**src/rtl/scan_8seg_pkg.sv**
```systemverilog
// Shared constants for the multiplexed 8-segment scanner: segment font,
// counter widths and a width helper.
package scan_8seg_pkg;

  typedef logic [6:0] seg7_t;

  localparam int NIB_W = 4;
  localparam int PWM_W = 4;

  // Bit order {g,f,e,d,c,b,a}; entry 0 is the rightmost element of the literal.
  localparam logic [15:0][6:0] SEG_FONT = {
    7'h71, 7'h79, 7'h5E, 7'h39, 7'h7C, 7'h77, 7'h6F, 7'h7F,
    7'h07, 7'h7D, 7'h6D, 7'h66, 7'h4F, 7'h5B, 7'h06, 7'h3F
  };

  // Counter width for a modulus, never below one bit.
  function automatic int cnt_w(input int n);
    return (n > 1) ? $clog2(n) : 1;
  endfunction

  localparam int DEF_SLOT_W = cnt_w(1024);
  localparam int DEF_IDX_W  = cnt_w(4);

endpackage

```
**src/rtl/seg7_font.sv**
```systemverilog
// Combinational hex nibble to 7-segment pattern; no dot, no enable.
module seg7_font
  import scan_8seg_pkg::*;
(
  input  logic [NIB_W-1:0] nib,
  output seg7_t            seg
);

  assign seg = SEG_FONT[nib];

endmodule

```
**src/rtl/scan_8seg.sv**
```systemverilog
// Time-multiplexed driver for a bank of 8-segment displays with PWM
// brightness, dead-time between digits and leading-zero suppression.
module scan_8seg
  import scan_8seg_pkg::*;
#(
  parameter int DIGITS         = 4,
  parameter int SLOT_CYCLES    = 1024,
  parameter int DEAD_CYCLES    = 8,
  parameter bit SEG_ACTIVE_LOW = 1'b0,
  parameter bit DIG_ACTIVE_LOW = 1'b0
) (
  input  logic                    clk,
  input  logic                    rst,
  input  logic                    oe,
  input  logic                    load,
  input  logic [NIB_W*DIGITS-1:0] value,
  input  logic [DIGITS-1:0]       dots,
  input  logic                    blank_lz,
  input  logic [3:0]              brightness,
  output logic [7:0]              leds,
  output logic [DIGITS-1:0]       digit_en,
  output logic                    frame
);

  localparam int SLOT_W = cnt_w(SLOT_CYCLES);
  localparam int IDX_W  = cnt_w(DIGITS);

  localparam logic [SLOT_W-1:0] SLOT_LAST = SLOT_W'(SLOT_CYCLES - 1);
  localparam logic [SLOT_W-1:0] DEAD_END  = SLOT_W'(DEAD_CYCLES);
  localparam logic [IDX_W-1:0]  IDX_LAST  = IDX_W'(DIGITS - 1);

  logic [NIB_W*DIGITS-1:0] shadow_val_q, shadow_val_d;
  logic [DIGITS-1:0]       shadow_dots_q, shadow_dots_d;
  logic [NIB_W*DIGITS-1:0] disp_val_q, disp_val_d;
  logic [DIGITS-1:0]       disp_dots_q, disp_dots_d;
  logic [SLOT_W-1:0]       slot_cnt_q, slot_cnt_d;
  logic [IDX_W-1:0]        idx_q, idx_d;
  logic [PWM_W-1:0]        pwm_cnt_q, pwm_cnt_d;
  logic [7:0]              leds_q, leds_d;
  logic [DIGITS-1:0]       digit_en_q, digit_en_d;
  logic                    frame_q, frame_d;

  logic                    slot_end;
  logic                    idx_wrap;
  logic [NIB_W-1:0]        cur_nib;
  logic                    cur_dot;
  logic [DIGITS-1:0]       cur_onehot;
  logic                    upper_zero;
  logic                    cur_upper_zero;
  logic                    lz_blank;
  logic                    lit;
  seg7_t                   font_seg;

  // The display copy only refreshes as a new slot begins, so a load never
  // disturbs the digit currently on the pins; a load on that same edge wins.
  always_comb begin
    slot_end      = (slot_cnt_q == SLOT_LAST);
    idx_wrap      = slot_end && (idx_q == IDX_LAST);
    shadow_val_d  = load ? value : shadow_val_q;
    shadow_dots_d = load ? dots  : shadow_dots_q;
    disp_val_d    = slot_end ? shadow_val_d  : disp_val_q;
    disp_dots_d   = slot_end ? shadow_dots_d : disp_dots_q;
    slot_cnt_d    = slot_end ? '0 : slot_cnt_q + 1'b1;
    idx_d         = idx_q;
    if (slot_end) begin
      idx_d = idx_wrap ? '0 : idx_q + 1'b1;
    end
    pwm_cnt_d     = pwm_cnt_q + 1'b1;
  end

  // Walk from the most significant digit down so upper_zero means
  // "this digit and every digit above it is zero".
  always_comb begin
    cur_nib        = '0;
    cur_dot        = 1'b0;
    cur_onehot     = '0;
    upper_zero     = 1'b1;
    cur_upper_zero = 1'b0;
    for (int i = DIGITS - 1; i >= 0; i--) begin
      upper_zero = upper_zero && (disp_val_q[NIB_W*i +: NIB_W] == '0);
      if (idx_q == IDX_W'(i)) begin
        cur_nib        = disp_val_q[NIB_W*i +: NIB_W];
        cur_dot        = disp_dots_q[i];
        cur_onehot[i]  = 1'b1;
        cur_upper_zero = upper_zero;
      end
    end
  end

  seg7_font u_font (
    .nib (cur_nib),
    .seg (font_seg)
  );

  always_comb begin
    lz_blank   = blank_lz && (idx_q != '0) && cur_upper_zero;
    lit        = (slot_cnt_q >= DEAD_END) && (pwm_cnt_q <= brightness) && oe;
    leds_d     = '0;
    digit_en_d = '0;
    if (lit) begin
      leds_d     = {cur_dot, lz_blank ? 7'h00 : font_seg};
      digit_en_d = cur_onehot;
    end
    frame_d    = idx_wrap;
  end

  always_ff @(posedge clk) begin
    if (rst) begin
      shadow_val_q  <= '0;
      shadow_dots_q <= '0;
      disp_val_q    <= '0;
      disp_dots_q   <= '0;
      slot_cnt_q    <= '0;
      idx_q         <= '0;
      pwm_cnt_q     <= '0;
      leds_q        <= '0;
      digit_en_q    <= '0;
      frame_q       <= 1'b0;
    end else begin
      shadow_val_q  <= shadow_val_d;
      shadow_dots_q <= shadow_dots_d;
      disp_val_q    <= disp_val_d;
      disp_dots_q   <= disp_dots_d;
      slot_cnt_q    <= slot_cnt_d;
      idx_q         <= idx_d;
      pwm_cnt_q     <= pwm_cnt_d;
      leds_q        <= leds_d;
      digit_en_q    <= digit_en_d;
      frame_q       <= frame_d;
    end
  end

  // Pin polarity is applied after the register so reset drives the idle level.
  assign leds     = leds_q ^ {8{SEG_ACTIVE_LOW}};
  assign digit_en = digit_en_q ^ {DIGITS{DIG_ACTIVE_LOW}};
  assign frame    = frame_q;

endmodule

```
**config.mk**
```make
export PLATFORM = ihp-sg13g2
export DESIGN_NAME = scan_8seg
export DESIGN_NICKNAME = d
export VERILOG_FILES = /design/src/rtl/scan_8seg_pkg.sv /design/src/rtl/seg7_font.sv /design/src/rtl/scan_8seg.sv
export SDC_FILE = /design/constraint.sdc
export NUM_CORES = 1
export LEC_CHECK = 0
export BUFFER_PORTS_ARGS = -buffer_cell sg13g2_buf_1
export CAP_MARGIN = 15
export CORE_ASPECT_RATIO = 1.25
export CORE_MARGIN = 20
export CORE_UTILIZATION = 25
export CTS_CLUSTER_SIZE = 7
export DETAILED_ROUTE_END_ITERATION = 8
export PLACE_DENSITY_LB_ADDON = 0.1
export SLEW_MARGIN = 20
export SYNTH_ARGS = -nofsm -noshare
export SYNTH_HDL_FRONTEND = slang
export SYNTH_SLANG_ARGS = --single-unit
```
**constraint.sdc**
```tcl
create_clock -name clk -period 1.4 [get_ports clk]
set_clock_uncertainty 0.2 [all_clocks]
set_input_delay 0.07 -clock clk [delete_from_list [all_inputs] [get_ports clk]]
set_output_delay 0.07 -clock clk [all_outputs]
set_load 0.005 [all_outputs]
```
==> flow_summary.toml, run 1 <==
[status]
status = "finished, violations left"
violations = "negative hold slack, max-fanout violations"

[global_route]
grt_pass1_vias = 2791
grt_usage = 0.04098
grt_pass1_wl_um = 16850
grt_antenna_before_repair = 0
overflow = 0
grt_max_degree = 17

[die]
initial_core_util = 0.2585
die_w_um = 176.9
num_tap_cells = 0
dieHeight_um = 211.2
core_um2 = 22670
num_io_pins = 42
die-area_um2 = 37370
row_count = 44

[setup_path]
end_kind = "flop"
cp.arrival_ns = 1.32
critPathRequiredTime_ns = 1.35
cp_slowest_stage_delay_ns = 0.26
cp_slowest_cell = "mux4_1"
crit_buf_inv = 2
start_kind = "flop"
cpMostUsedCell = "buf_2"
cp_max_fo = 7
crit_family = "multiplexers"
rrSetupSlack_ns = 0.04
worstSetupPathType = "flop to flop"
path_cells = "buf_2, mux4_1, buf_2, mux2_1, a221oi_1"

[placed_design]
hpwlAfterDp_um = 8180
numPortBuffers = 41
globalplace.congestion = 0.4859

[synth]
syn-cell-area_um2 = 5861
yosysSeqAreaShare = 0.5768
yosysMostFrequentCell = "nand2_1"
ys.flop_type = "dfrbpq_1"
yosys_warnings = 1
synthCells = 325
ys_types = 29
synth_common_cells = "71 x nand2_1, 69 x dfrbpq_1, 25 x o21ai_1, 23 x nand2b_1, 22 x a21oi_1"
ys_seq_elements = 69
yosysTopAreaCellShare = 0.5768
syn_avg_cell_area_um2 = 18.03
synthTopCellsByArea = "dfrbpq_1 58%, nand2_1 8.8%, o21ai_1 3.9%"
synth_area_leader_cell = "dfrbpq_1"

[sta]
drv_fanout = 1
whs_ns = -0.008362
hold_violations = 1
post-route-min-period_ns = 1.364
rsz0062_at_grt = "true"
timing.fmax_ghz = 0.7330
max-slew-margin-rel = 0.9238
max_slew.worst_pin.slew_ns = 0.1911
setup_viol = 0
timing.final.crit_share = 0.9745
slew_violations = 0

[drt]
wl_per_cell_um = 20.30
drt-initial-drc-count = 94
viasPerCell = 4.960
drc = 0
ant_nets = 0
wirelength_um = 10600
drt_pass1_iterations = 4
via_count = 2589

[clocking]
path_clk_slew_ns = 0.03
clock_tree.buffer_depth = 2
cts_buffers = 17
clock-sinks = 69
cts_tree = "built"
cts-root-buf = "buf_8"
cts-htree-levels = 4
insertion_delay_ns = 0.30

[pwr]
peakVddDrop_mv = 4.136
total_leakage_power_uw = 0.9430
p_per_area_nw_per_um2 = 652.3

[cells_and_area]
syn_to_final_growth_pct = 40.62
drive_above_1_share = 0.07088
nets = 542
fillers = 1480
utilization = 0.3635
antenna_cells = 0

[worst_hold_path]
hp-class = "input port to flop"

[run]
drv_cap = 0
[power breakdown]
part | total [uW] | switching, uW | internal (uW)
sequential | 2730 | 11.7 | 2720
combinational | 191 | 88.1 | 103
clock | 2450 | 721 | 1730
total | 5380 | 820 | 4550
[registers in the layout, indices dropped and copies added, names as in the netlist]
name and count:
shadow_val_q 16, shadow_dots_q 4, pwm_cnt_q 4, disp_dots_q 4, slot_cnt_q 10, leds 8
disp_val_q 16, frame 1, idx_q 2, digit_en 4
[worst register-to-register path, stage delays in order (launching register included)]
cell      delay, ns
dfrbpq_2       0.24
buf_2          0.11
mux4_1         0.26
buf_2          0.13
mux2_1         0.13
a221oi_1       0.14
[per-layer routing]
layer   routed length (um)  global-route usage  vias up
Metal5                   0                   0        -
Metal4                 130                   0        0
Metal3                4763             0.06705       23
Metal2                5703              0.1004     1098
Metal1                   -                   -     1468
[final timing paths]
kind              cells after the start                  startpoint                    endpoint
setup / recovery                      5       idx_q[0]$_SDFFE_PP0P_          leds[0]$_SDFF_PP0_
hold / removal                        4                        load  shadow_val_q[8]$_SDFF_PP0_
setup reg to reg                      5       idx_q[0]$_SDFFE_PP0P_          leds[0]$_SDFF_PP0_
hold reg to reg                       2  disp_val_q[0]$_SDFFE_PP0P_  disp_val_q[0]$_SDFFE_PP0P_
[cells in the final DEF (no fill, tap or decap), types with 7 or more instances in the layout]
cell / Yosys / layout
buf_1: 15 / 74
nand2_1: 71 / 71
tiehi: 1 / 69
dfrbpq_1: 69 / 68
dlygate4sd3_1: 0 / 32
o21ai_1: 25 / 25
nand2b_1: 23 / 22
a21oi_1: 22 / 22
inv_1: 9 / 20
nor2_1: 16 / 16
buf_16: 0 / 16
nor3_1: 10 / 10
buf_2: 2 / 10
xnor2_1: 8 / 8
buf_8: 4 / 7
[layout make-up]
cell class                      count  area, um2  share of cell area
Timing Repair Buffer              122       1292              0.1568
Sequential cell                    69       3382              0.4104
Tie cell                           69      500.8             0.06077
Clock buffer                       17      749.3             0.09093
Inverter                            9      48.99            0.005945
Multi-Input combinational cell    225       2208              0.2679
Clock inverter                     11      59.88            0.007266
[kinds of logic (layout without fill, tap and decap cells)]
kind of cell,count (synthesis),count (layout),share of synthesized area
simple gates,148,148,0.2099
flops,69,69,0.5768
compound gates,57,57,0.09565
buf+inv,30,159,0.04613
xor+xnor,14,14,0.03468
mux,6,6,0.03560
other cells,1,69,0.001238
[timing repair]
action | in CTS | in global routing
hold endpoints to repair | 53 | 0
setup buffers | 0 | 2
endpoints found under the setup margin | 0 | 17
gates resized for setup | 0 | 7
hold buffers | 32 | 0
[metrics by stage]
step / setup TNS [ns] / total power, uW / cells / area (um2) / setup WS [ns]
floorplan: 0 / 2839 / 393 / 6354 / 0.004419
CTS: 0 / 5438 / 520 / 8208 / 0.003231
global placement: 0 / 2893 / 460 / 6877 / 0.02171
finish: 0 / 5376 / 522 / 8241 / 0.03574
global route: -0.05046 / 5548 / 522 / 8241 / -0.02391
detailed placement: 0 / 2894 / 460 / 6877 / 0.003885
(Power assumes the default switching activity.)
==> inputs of run 2 (changes only) <==
--- a/config.mk
+++ b/config.mk
@@ -7,7 +7,6 @@
 export LEC_CHECK = 0
 export BUFFER_PORTS_ARGS = -buffer_cell sg13g2_buf_1
 export CAP_MARGIN = 15
-export CORE_ASPECT_RATIO = 1.25
 export CORE_MARGIN = 20
 export CORE_UTILIZATION = 25
 export CTS_CLUSTER_SIZE = 7
@@ -16,4 +15,5 @@
 export SLEW_MARGIN = 20
 export SYNTH_ARGS = -nofsm -noshare
 export SYNTH_HDL_FRONTEND = slang
+export SYNTH_HIERARCHICAL = 1
 export SYNTH_SLANG_ARGS = --single-unit
==> flow_summary.toml, run 2 <==
[status]
violations = "negative hold slack, max-fanout violations"
status = "finished, violations left"

[global_route]
grt_pass1_wl_um = 16190
grt_antenna_before_repair = 0
grt_usage = 0.03752
grt_max_degree = 17
overflow = 0
grt_pass1_vias = 2688

[drt]
wl_metal3_um = 5155
drt-initial-drc-count = 46
via_count = 2415
wl_metal4_um = 26
wl_metal2_um = 4918
drc = 0
drt_pass1_iterations = 4
viasPerCell = 4.919
wirelength_um = 10100
ant_nets = 0
wl_per_cell_um = 20.57

[sta]
max-slew-margin-rel = 0.9055
drv_fanout = 1
setup_viol = 0
timing.fmax_ghz = 0.7658
whs_ns = -0.01211
rsz0062_at_grt = "false"
tns_ns = 0
hold_violations = 1
post-route-min-period_ns = 1.306
setup_ws_ns = 0.09412
slew_violations = 0
max_slew.worst_pin.slew_ns = 0.2369
timing.final.crit_share = 0.9328

[placed_design]
globalplace.congestion = 0.4921
hpwlAfterDp_um = 7800
numPortBuffers = 41
place_ws_ns = 0.02901

[synth]
yosysMostFrequentCell = "dfrbpq_1"
synth_common_cells = "69 x dfrbpq_1, 27 x nand2_1, 27 x nor2b_1, 25 x nand2b_1, 23 x a21oi_1"
yosysTopAreaCellShare = 0.5514
ys.flop_type = "dfrbpq_1"
synthTopCellsByArea = "dfrbpq_1 55%, mux2_1 5.9%, nor2b_1 4.0%"
synth_area_leader_cell = "dfrbpq_1"
synthMuxAreaShare = 0.09027
synth_compound_area_frac = 0.05887
ys_seq_elements = 69
syn-cell-area_um2 = 6131
yosys_warnings = 4
synth_xor_xnor_area_share = 0.03788
synth_comb_area_leader = "simple AND/OR/NAND/NOR gates"
syn_avg_cell_area_um2 = 19.71
ys_types = 32
synthCells = 311
yosysSeqAreaShare = 0.5514
yosys.area_share.simple = 0.2036

[die]
num_tap_cells = 0
row_count = 40
die_w_um = 196.6
initial_core_util = 0.2599
die-area_um2 = 38650
core_um2 = 23590
dieHeight_um = 196.6
num_io_pins = 42

[setup_path]
worstSetupPathType = "flop to flop"
rr_startpoint = "idx_q[0]$_SDFFE_PP0P_"
start_kind = "flop"
end_kind = "flop"
critPathRequiredTime_ns = 1.38
cp.arrival_ns = 1.29
cp_max_fo = 8
crit_start = "idx_q[0]$_SDFFE_PP0P_"

[run]
drv_cap = 0

[clocking]
clock-sinks = 69
cts_tree = "built"
clock_tree.buffer_depth = 2
cts-htree-levels = 4
cts_buffers = 17
cts-root-buf = "buf_8"
path_clk_slew_ns = 0.03
insertion_delay_ns = 0.30

[cells_and_area]
mostFrequentLayoutCells = "69 x tiehi, 68 x dfrbpq_1, 68 x buf_1"
fillers = 1522
top_regs = "disp_val_q x16, shadow_val_q x16, slot_cnt_q x10"
nets = 511
antenna_cells = 0
mostFrequentLayoutCell = "tiehi"
drive_above_1_share = 0.06925
syn_to_final_growth_pct = 33.44

[pwr]
p_per_area_nw_per_um2 = 653.2
total_leakage_power_uw = 1.009
peakVddDrop_mv = 13.55

[worst_hold_path]
hp-class = "input port to flop"
hold_start = "load"
-- run 2: metrics by stage --
step / cell area [um2] / util / std cells / total power, uW / hold WS (ns)
after floorplan: 6641 / - / 379 / 2838 / -0.009456
after global placement: 6915 / 0.2932 / 434 / 2890 / 0.07293
after detailed placement: 6915 / 0.2932 / 434 / 2890 / 0.07255
after CTS: 8165 / 0.3462 / 489 / 5411 / 0.00006017
after global routing: 8181 / 0.3468 / 491 / 5519 / 0.01856
final: 8181 / 0.3468 / 491 / 5344 / -0.01211
-- run 2: logic make-up (layout without fill, tap and decap cells) --
group	after synthesis	in the layout
buf+inv	25	137
flops	69	69
mux	25	25
xor+xnor	16	16
compound gates	37	37
other cells	1	69
simple gates	138	138
-- run 2: worst paths after layout --
path	endpoint	slack [ns]	cells after the start
max	leds[1]$_SDFF_PP0_	0.09	6
min	shadow_val_q[0]$_SDFF_PP0_	-0.01	4
max reg2reg	leds[1]$_SDFF_PP0_	0.09	6
min reg2reg	shadow_val_q[1]$_SDFF_PP0_	0.11	2
-- run 2: repair_timing --
action	4_1_cts	5_1_grt
hold buffers	27	0
endpoints found under the setup margin	0	6
gates resized for setup	0	1
endpoints found under the hold margin	51	0
setup buffers	0	2
-- run 2: final cells by class --
| class | count | area, um2 | share of cell area |
|---|---|---|---|
| sequential | 69 | 3382 | 0.4134 |
| multi-input combinational | 216 | 2395 | 0.2927 |
| clock buffer | 17 | 749.3 | 0.09159 |
| timing repair buffer | 105 | 1072 | 0.1311 |
| tie | 69 | 500.8 | 0.06121 |
| clock inverter | 11 | 59.88 | 0.007319 |
| inverter | 4 | 21.77 | 0.002661 |
-- run 2: worst max-delay path: stages, from the launching register on --
cell	delay, ns
dfrbpq_2	0.23
mux4_1	0.27
buf_2	0.13
inv_1	0.08
o21ai_1	0.08
a22oi_1	0.09
and3_1	0.12
-- run 2: power breakdown --
group          internal [uW]  switching (uW)
registers               2720            13.2
clock network           1730             702
logic                   94.6            82.7
total                   4550             798
-- run 2: layer usage --
metal / vias up / track usage / part of all wire
Metal2: 1014 / 0.07961 / 0.49
Metal5: - / 0 / 0
Metal1: 1393 / - / -
Metal4: 0 / 0.0003431 / 0.0026
Metal3: 8 / 0.07074 / 0.51
==> inputs of run 3 (changes only) <==
--- a/config.mk
+++ b/config.mk
@@ -8,7 +8,7 @@
 export BUFFER_PORTS_ARGS = -buffer_cell sg13g2_buf_1
 export CAP_MARGIN = 15
 export CORE_MARGIN = 20
-export CORE_UTILIZATION = 25
+export CORE_UTILIZATION = 52
 export CTS_CLUSTER_SIZE = 7
 export DETAILED_ROUTE_END_ITERATION = 8
 export PLACE_DENSITY_LB_ADDON = 0.1
==> flow_summary.toml, run 3 (synthesis results as in run 2) <==
[status]
status = "finished, violations left"
violations = "max-fanout violations"

[placed_design]
globalplace.congestion = 0.4923
dp_cells = 432
hpwlAfterDp_um = 6788
numPortBuffers = 41
place_ws_ns = -0.01253

[die]
dieHeight_um = 148.6
core_um2 = 11430
die-area_um2 = 22080
num_tap_cells = 0
initial_core_util = 0.5363
die_w_um = 148.6
num_io_pins = 42
row_count = 28

[setup_path]
crit_buf_inv = 4
start_kind = "input port"
cpMostUsedCell = "dlygate4sd3_1"
r2r_end = "leds[2]$_SDFF_PP0_"
path_cells = "dlygate4sd3_1, buf_1, nand2_1, dlygate4sd3_1, a21oi_1, dlygate4sd3_1"
crit_start = "value[0]"
cp_slowest_stage_delay_ns = 0.39
cp.arrival_ns = 1.40
crit_cells = 6
crit_family = "buffers and inverters"
crit_path_end = "shadow_val_q[0]$_SDFF_PP0_"
cp_max_fo = 2
rr_startpoint = "idx_q[0]$_SDFFE_PP0P_"
end_kind = "flop"
critPathRequiredTime_ns = 1.42
rrSetupSlack_ns = 0.08
cp_slowest_cell = "dlygate4sd3_1"
worstSetupPathType = "input port to flop"
reg2regPathDepth = 6

[cells_and_area]
mostFrequentLayoutCell = "buf_1"
mostFrequentLayoutCells = "71 x buf_1, 69 x tiehi, 68 x dfrbpq_1"
antenna_cells = 0
stdcell_count = 506
drive_above_1_share = 0.06719
nets = 526
syn_to_final_growth_pct = 31.02
top_regs = "disp_val_q x16, shadow_val_q x16, slot_cnt_q x10"

[sta]
rsz0062_at_grt = "false"
tns_ns = 0
timing.fmax_ghz = 0.7249
slew_violations = 0
max-slew-margin-rel = 0.8803
timing.final.crit_share = 0.9853
setup_viol = 0
hold_violations = 0
max_slew.worst_pin.slew_ns = 0.3001
setup_ws_ns = 0.02056
post-route-min-period_ns = 1.379
drv_fanout = 1

[drt]
drc = 0
drt-initial-drc-count = 140
drt_pass1_iterations = 5
via_count = 2588
viasPerCell = 5.115
ant_nets = 0
wirelength_um = 9797
wl_per_cell_um = 19.36

[pwr]
peakVddDrop_mv = 4.416
total_leakage_power_uw = 0.2628
p_per_area_nw_per_um2 = 543.1
p_total_uw = 4362

[clocking]
cts_buffers = 17
path_clk_slew_ns = 0.03
clock_tree.buffer_depth = 2
cts-root-buf = "buf_4"
insertion_delay_ns = 0.33
cts_tree = "built"
cts-htree-levels = 4
clock-sinks = 69

[global_route]
overflow = 0
grt_pass1_vias = 2723
grt_usage = 0.06506
grt_antenna_before_repair = 0
grt_pass1_wl_um = 16050
grt_max_degree = 17

[worst_hold_path]
hp-class = "input port to flop"
hold_start = "brightness[2]"

[run]
drv_cap = 0
## run 3: cell count changes in the layout (fill, tap and decap cells not counted), moves of 3 or more
cell,before,now
buf_16,16,0
buf_8,2,17
dlygate4sd3_1,27,40
buf_2,3,6
buf_4,6,3
buf_1,68,71
## run 3: routing by layer
metal   vias up  routed length (um)  track usage
Metal1     1421                   -            -
Metal2     1119                5462       0.1745
Metal3       45                4069      0.09486
Metal4        3                 248     0.001064
Metal5        -                  17            0
## run 3: worst min-delay path by stage
stage	endpoint	slack [ns]	depth (start not counted)
finish	digit_en[1]$_SDFF_PP0_	0.03	5
global route	digit_en[1]$_SDFF_PP0_	0.04	5
CTS	shadow_val_q[15]$_SDFF_PP0_	0.007	4
detailed placement	shadow_val_q[14]$_SDFF_PP0_	0.07	3
global placement	shadow_val_q[14]$_SDFF_PP0_	0.06	3
floorplan	shadow_dots_q[2]$_SDFF_PP0_	-0.009	2
## run 3: stage by stage
stage / instance area, um2 / hold slack, ns / utilization
after floorplan: 6641 / -0.009456 / -
after global placement: 6868 / 0.06225 / 0.6008
after detailed placement: 6868 / 0.06847 / 0.6008
after CTS: 8012 / 0.006632 / 0.7010
after global routing: 8032 / 0.04262 / 0.7027
final: 8032 / 0.02687 / 0.7027
## run 3: tightest hold or removal path: stages
cell	delay [ns]
buf_1	0.07
nand2b_1	0.11
nand3_1	0.06
a221oi_1	0.14
and2_1	0.08
## run 3: final cells by class
type | count | area [um2]
clock buffer | 17 | 391.9
clock inverter | 11 | 59.88
sequential | 69 | 3382
multi-input combinational | 216 | 2400
inverter | 4 | 21.77
fill | 538 | 3398
tie | 69 | 500.8
timing repair buffer | 120 | 1276
## run 3: repair_timing
action	4_1_cts	5_1_grt
gates resized for setup	1	1
setup buffers	4	2
hold buffers	40	0
setup endpoints to repair	4	2
gates cloned	0	0
hold endpoints to repair	67	0
## run 3: report_power, final
part	internal, uW	switching (uW)
combinational	111	87.0
sequential	2720	13.9
clock	884	549
total	3710	650
